[config.mk]
export PLATFORM = ihp-sg13g2
export DESIGN_NAME = secuenciador_alu_flat
export DESIGN_NICKNAME = d
export VERILOG_FILES = /design/src/rtl/secuenciador_alu_if.sv /design/src/rtl/secuenciador_alu.sv /design/src/flat_wrapper.sv
export SDC_FILE = /design/constraint.sdc
export NUM_CORES = 1
export LEC_CHECK = 0
export BUFFER_PORTS_ARGS = -buffer_cell sg13g2_buf_2
export CAP_MARGIN = 20
export CORE_MARGIN = 20
export CORE_UTILIZATION = 41
export CTS_CLUSTER_SIZE = 8
export DETAILED_ROUTE_END_ITERATION = 8
export HOLD_SLACK_MARGIN = 0.12
export SYNTH_ARGS = -nofsm -noshare
export SYNTH_HDL_FRONTEND = slang
export SYNTH_SLANG_ARGS = --single-unit
export TNS_END_PERCENT = 10
[constraint.sdc]
create_clock -name clk -period 1.26 [get_ports clk]
set_input_delay 0.126 -clock clk [delete_from_list [all_inputs] [get_ports clk]]
set_output_delay 0.126 -clock clk [all_outputs]
set_load 0.05 [all_outputs]
[src/rtl/secuenciador_alu_if.sv]
// Operand/opcode sequencer bus: board switches and buttons in, ALU operands out.
interface secuenciador_alu_if #(
  parameter int unsigned DAT_W = 8,
  parameter int unsigned OP_W  = 6
);
  logic [DAT_W-1:0] entrada;
  logic             boton_carga;
  logic             boton_clr;
  logic [DAT_W-1:0] a;
  logic [DAT_W-1:0] b;
  logic [OP_W-1:0]  op;
  logic [1:0]       estado;
  logic             listo;

  // Board side: drives switches and buttons, observes the loaded operands.
  modport master (
    output entrada, boton_carga, boton_clr,
    input  a, b, op, estado, listo
  );

  // Sequencer side.
  modport slave (
    input  entrada, boton_carga, boton_clr,
    output a, b, op, estado, listo
  );
endinterface

[src/rtl/secuenciador_alu.sv]
// ALU operand/opcode sequencer: debounced, edge-triggered loading of A, B and OP
// from a single switch bus, with a clear button that returns to the start.
module secuenciador_alu #(
  parameter int unsigned DAT_W = 8,
  parameter int unsigned OP_W  = 6,
  parameter int unsigned DEB_N = 3
) (
  input logic              clk,
  input logic              reset,
  secuenciador_alu_if.slave bus
);

  localparam int unsigned CW = (DEB_N > 1) ? $clog2(DEB_N) : 1;

  typedef enum logic [1:0] {
    S_A   = 2'b00,
    S_B   = 2'b01,
    S_OP  = 2'b10,
    S_RES = 2'b11
  } state_t;

  // Button index 0 = carga, 1 = clr.
  logic [1:0]    raw;
  logic [1:0]    sync1;
  logic [1:0]    sync2;
  logic [1:0]    acc;
  logic [1:0]    acc_d;
  logic [1:0]    press;
  logic [CW-1:0] cnt [2];

  state_t           state;
  logic [DAT_W-1:0] a_q;
  logic [DAT_W-1:0] b_q;
  logic [OP_W-1:0]  op_q;
  logic             listo_q;

  assign raw = {bus.boton_clr, bus.boton_carga};

  // Synchronize, debounce and detect the accepted-level rising edge of each button.
  // The press pulse is registered, so a held button reaches the FSM 2+DEB_N+1 edges
  // after it is first sampled.
  always_ff @(posedge clk or posedge reset) begin
    if (reset) begin
      sync1  <= '0;
      sync2  <= '0;
      acc    <= '0;
      acc_d  <= '0;
      press  <= '0;
      cnt[0] <= '0;
      cnt[1] <= '0;
    end else begin
      sync1 <= raw;
      sync2 <= sync1;
      acc_d <= acc;
      press <= acc & ~acc_d;
      for (int unsigned i = 0; i < 2; i++) begin
        if (sync2[i] == acc[i]) begin
          cnt[i] <= '0;
        end else if (cnt[i] == CW'(DEB_N - 1)) begin
          acc[i] <= sync2[i];
          cnt[i] <= '0;
        end else begin
          cnt[i] <= cnt[i] + CW'(1);
        end
      end
    end
  end

  // Load sequence A -> B -> OP -> result; clear overrides a simultaneous load.
  always_ff @(posedge clk or posedge reset) begin
    if (reset) begin
      state   <= S_A;
      a_q     <= '0;
      b_q     <= '0;
      op_q    <= '0;
      listo_q <= 1'b0;
    end else if (press[1]) begin
      state   <= S_A;
      a_q     <= '0;
      b_q     <= '0;
      op_q    <= '0;
      listo_q <= 1'b0;
    end else if (press[0]) begin
      case (state)
        S_A: begin
          a_q   <= bus.entrada;
          state <= S_B;
        end
        S_B: begin
          b_q   <= bus.entrada;
          state <= S_OP;
        end
        S_OP: begin
          op_q    <= bus.entrada[OP_W-1:0];
          listo_q <= 1'b1;
          state   <= S_RES;
        end
        S_RES: begin
          a_q     <= bus.entrada;
          listo_q <= 1'b0;
          state   <= S_B;
        end
        default: state <= S_A;
      endcase
    end
  end

  assign bus.a      = a_q;
  assign bus.b      = b_q;
  assign bus.op     = op_q;
  assign bus.estado = state;
  assign bus.listo  = listo_q;

endmodule

[src/flat_wrapper.sv]
// flat-port wrapper written by rule: the top's interface ports become plain ports
module secuenciador_alu_flat 
#(
  parameter int unsigned DAT_W = 8,
  parameter int unsigned OP_W  = 6,
  parameter int unsigned DEB_N = 3
)
  (clk, reset, bus_entrada, bus_boton_carga, bus_boton_clr, bus_a, bus_b, bus_op, bus_estado, bus_listo);
  secuenciador_alu_if #(.DAT_W(DAT_W), .OP_W(OP_W)) bus_i ();
  input logic clk;
  input logic reset;
  input wire logic [$bits(bus_i.entrada)-1:0] bus_entrada;
  input wire logic [$bits(bus_i.boton_carga)-1:0] bus_boton_carga;
  input wire logic [$bits(bus_i.boton_clr)-1:0] bus_boton_clr;
  output wire logic [$bits(bus_i.a)-1:0] bus_a;
  output wire logic [$bits(bus_i.b)-1:0] bus_b;
  output wire logic [$bits(bus_i.op)-1:0] bus_op;
  output wire logic [$bits(bus_i.estado)-1:0] bus_estado;
  output wire logic [$bits(bus_i.listo)-1:0] bus_listo;
  assign bus_i.entrada = bus_entrada;
  assign bus_i.boton_carga = bus_boton_carga;
  assign bus_i.boton_clr = bus_boton_clr;
  assign bus_a = bus_i.a;
  assign bus_b = bus_i.b;
  assign bus_op = bus_i.op;
  assign bus_estado = bus_i.estado;
  assign bus_listo = bus_i.listo;
  secuenciador_alu #(.DAT_W(DAT_W), .OP_W(OP_W), .DEB_N(DEB_N)) u_core (.clk(clk), .reset(reset), .bus(bus_i));
endmodule
==> metrics.txt <==
post-CTS setup buffers=0; Syn Area/Cell=23.59 sq um; Longest Clk Path Bufs=2; clock share of power=11.2%; gr ovfl total=0; most frequent cells after synthesis=dfrbpq_1, nor2b_1, mux2_1; switching pwr=1.407 mW; # diodes=0; Final Routed Wirelength=4817 um; top-count cell post-synth=dfrbpq_1; Resize count post-CTS=0; Peak VDD IR=6240 uV; # port buffers=36; DR pass1 iterations=4; Clock Root Buffer=buf_4; critical path fanouts, max=7; Tapcells=0; first-pass GRT wire length=7675 um; cell total after placement=168; clock skew=6.243 ps; vias per cell=5.644; Sw Ratio=29.74%; Area contributors post-synth=dfrbpq_1, mux2_1, nor2b_1; vias in the first global route=1142; Tcrit/Tclk final=78.85%; leading area contributor after synthesis=dfrbpq_1; syn_nets=137; Synth Cell Area=2948 sq um; chip width=124.8 um; Comb pwr share=34.8%; hold_buf cts=2; Final Non-Filler Cells=180; DRT antenna net count=0; Die ar.=15580 sq um; crit path launch type=flop; Core ar.=6706 sq um; Synthesis Warnings=1; hold crit path type=input pin to flop; # rows=21; drt drc=0; DR WL Metal4=18 um; DP HPWL=3741 um; Overall Global Routing Usage=4.677%; dpl ws=252.7 ps; final hold violation count=0; fmax=1007 MHz; Starting Density=43.97%; RSZ-0062 raised after global routing=false; distinct cell type count after synthesis=17; crit end category=flop; number of max-cap violations=0; relative slew slack=86.03%; internal power=3.323 mW; Clock H-tree levels=3; Die Y-Extent=124.8 um; Final Max Tran Viols=0; status=finished, final reports clean; Metal3 wire length=2160 um; min Tclk post-route=993.5 ps; Cell Area, Placed=3279 sq um; pwr dens=1372 nW/um^2; Syn Inst Count=125; Setup Total Neg Slack=0 ps; CTS buffer count=9; number of antenna violations at the first check in global routing=0; Clock Sinks=39; Vias=1016; Setup CP Type=flop to flop; Pleak=224.1 nW; CTS tree=built; initial drt markers=25; power after layout=4.730 mW; wl on Metal2=2638 um; worst skew pair latency=230 ps; Finished Core Util=51.41%; Slew @ Worst Pin=350.2 ps; pin count of the biggest net entering global routing=9; final hold slack=173.0 ps; max-fanout violation count=0; WL per Instance=26.76 um; GPL Wtd Cong=0.5106; share of Yosys cell area claimed by the top area cell type=64.80%; Final Setup Violations=0; Sequential Power Share=54.0%; fin nets=193; WP data arrival=1100 ps; register bit count reported by yosys=39; cell area after layout=3447 sq um; share of layout cells above drive strength 1=25.56%; Critical Path RT=1360 ps; io pins=37; Seq/Total Area, Yosys=64.80%; predominant post-synthesis flop cell=dfrbpq_1; Layout area overhead=16.92%; Clock transition at path regs=40 ps; Final WS setup=266.5 ps
==> final cells by class <==
| class | count | area [sq um] |
|---|---|---|
| clock buffer | 9 | 130.6 |
| clock inverter | 1 | 5.443 |
| fill | 366 | 3259 |
| inverter | 3 | 16.33 |
| multi-input combinational | 76 | 921.7 |
| sequential | 39 | 1911 |
| timing repair buffer | 52 | 462.7 |
==> logic make-up after synthesis <==
| family | share of synthesized area [%] |
|---|---|
| compound gates | 0.9231 |
| buf+inv | 3.938 |
| xor+xnor | 1.477 |
| simple gates | 14.09 |
| flops | 64.80 |
| mux | 14.77 |
==> power groups by stage <==
stage | Sequential (mW) | Clock (mW) | Combinational (mW)
after floorplan | 3.07 | 0 | 0.770
final | 2.56 | 0.529 | 1.64
after global placement | 2.56 | 0 | 1.64
after CTS | 2.57 | 0.547 | 1.67
after detailed placement | 2.59 | 0 | 1.65
after global routing | 2.60 | 0.587 | 1.76
==> worst max-delay path: stages (launching register included) <==
cell      delay, ps
dfrbpq_1        240
nand3b_1        330
mux2_1          210
nor2b_1         100
==> per-layer routing <==
layer	global-route usage [%]	share of wire, %
Metal5	0	0
Metal4	0	0.37
Metal3	7.466	45
Metal2	11.77	55
==> worst paths after layout <==
kind | slack, ps | cells past startpoint | endpoint | from
min in group asynchronous | 210 | 2 | u_core.cnt[1] | reset
hold reg to reg | 200 | 0 | u_core.sync2[0] | u_core.sync1[0]
setup reg to reg | 270 | 3 | u_core.bus.op[4] | u_core.bus.estado[1]
setup / recovery | 270 | 3 | u_core.bus.op[4] | u_core.bus.estado[1]
max in group asynchronous | 770 | 3 | u_core.bus.b[4] | reset
hold / removal | 170 | 3 | u_core.bus.op[1] | bus_entrada[1]
==> layout by cell type (no fill, tap or decap), types with 3 or more instances in the layout <==
cell,count
nand2_1,4
buf_4,9
inv_1,4
nor2b_1,33
mux2_1,24
dfrbpq_1,39
buf_1,13
xnor2_1,3
buf_2,37
nor3_1,4
==> flip-flops by register name, summed over array words and instances (netlist names) <==
| name | flops |
|---|---|
| u_core.acc | 2 |
| u_core.acc_d | 2 |
| u_core.bus.a | 8 |
| u_core.bus.b | 8 |
| u_core.bus.estado | 2 |
| u_core.bus.listo | 1 |
| u_core.bus.op | 6 |
| u_core.cnt | 4 |
| u_core.press | 2 |
| u_core.sync1 | 2 |
| u_core.sync2 | 2 |
(Power assumes the default switching activity.)
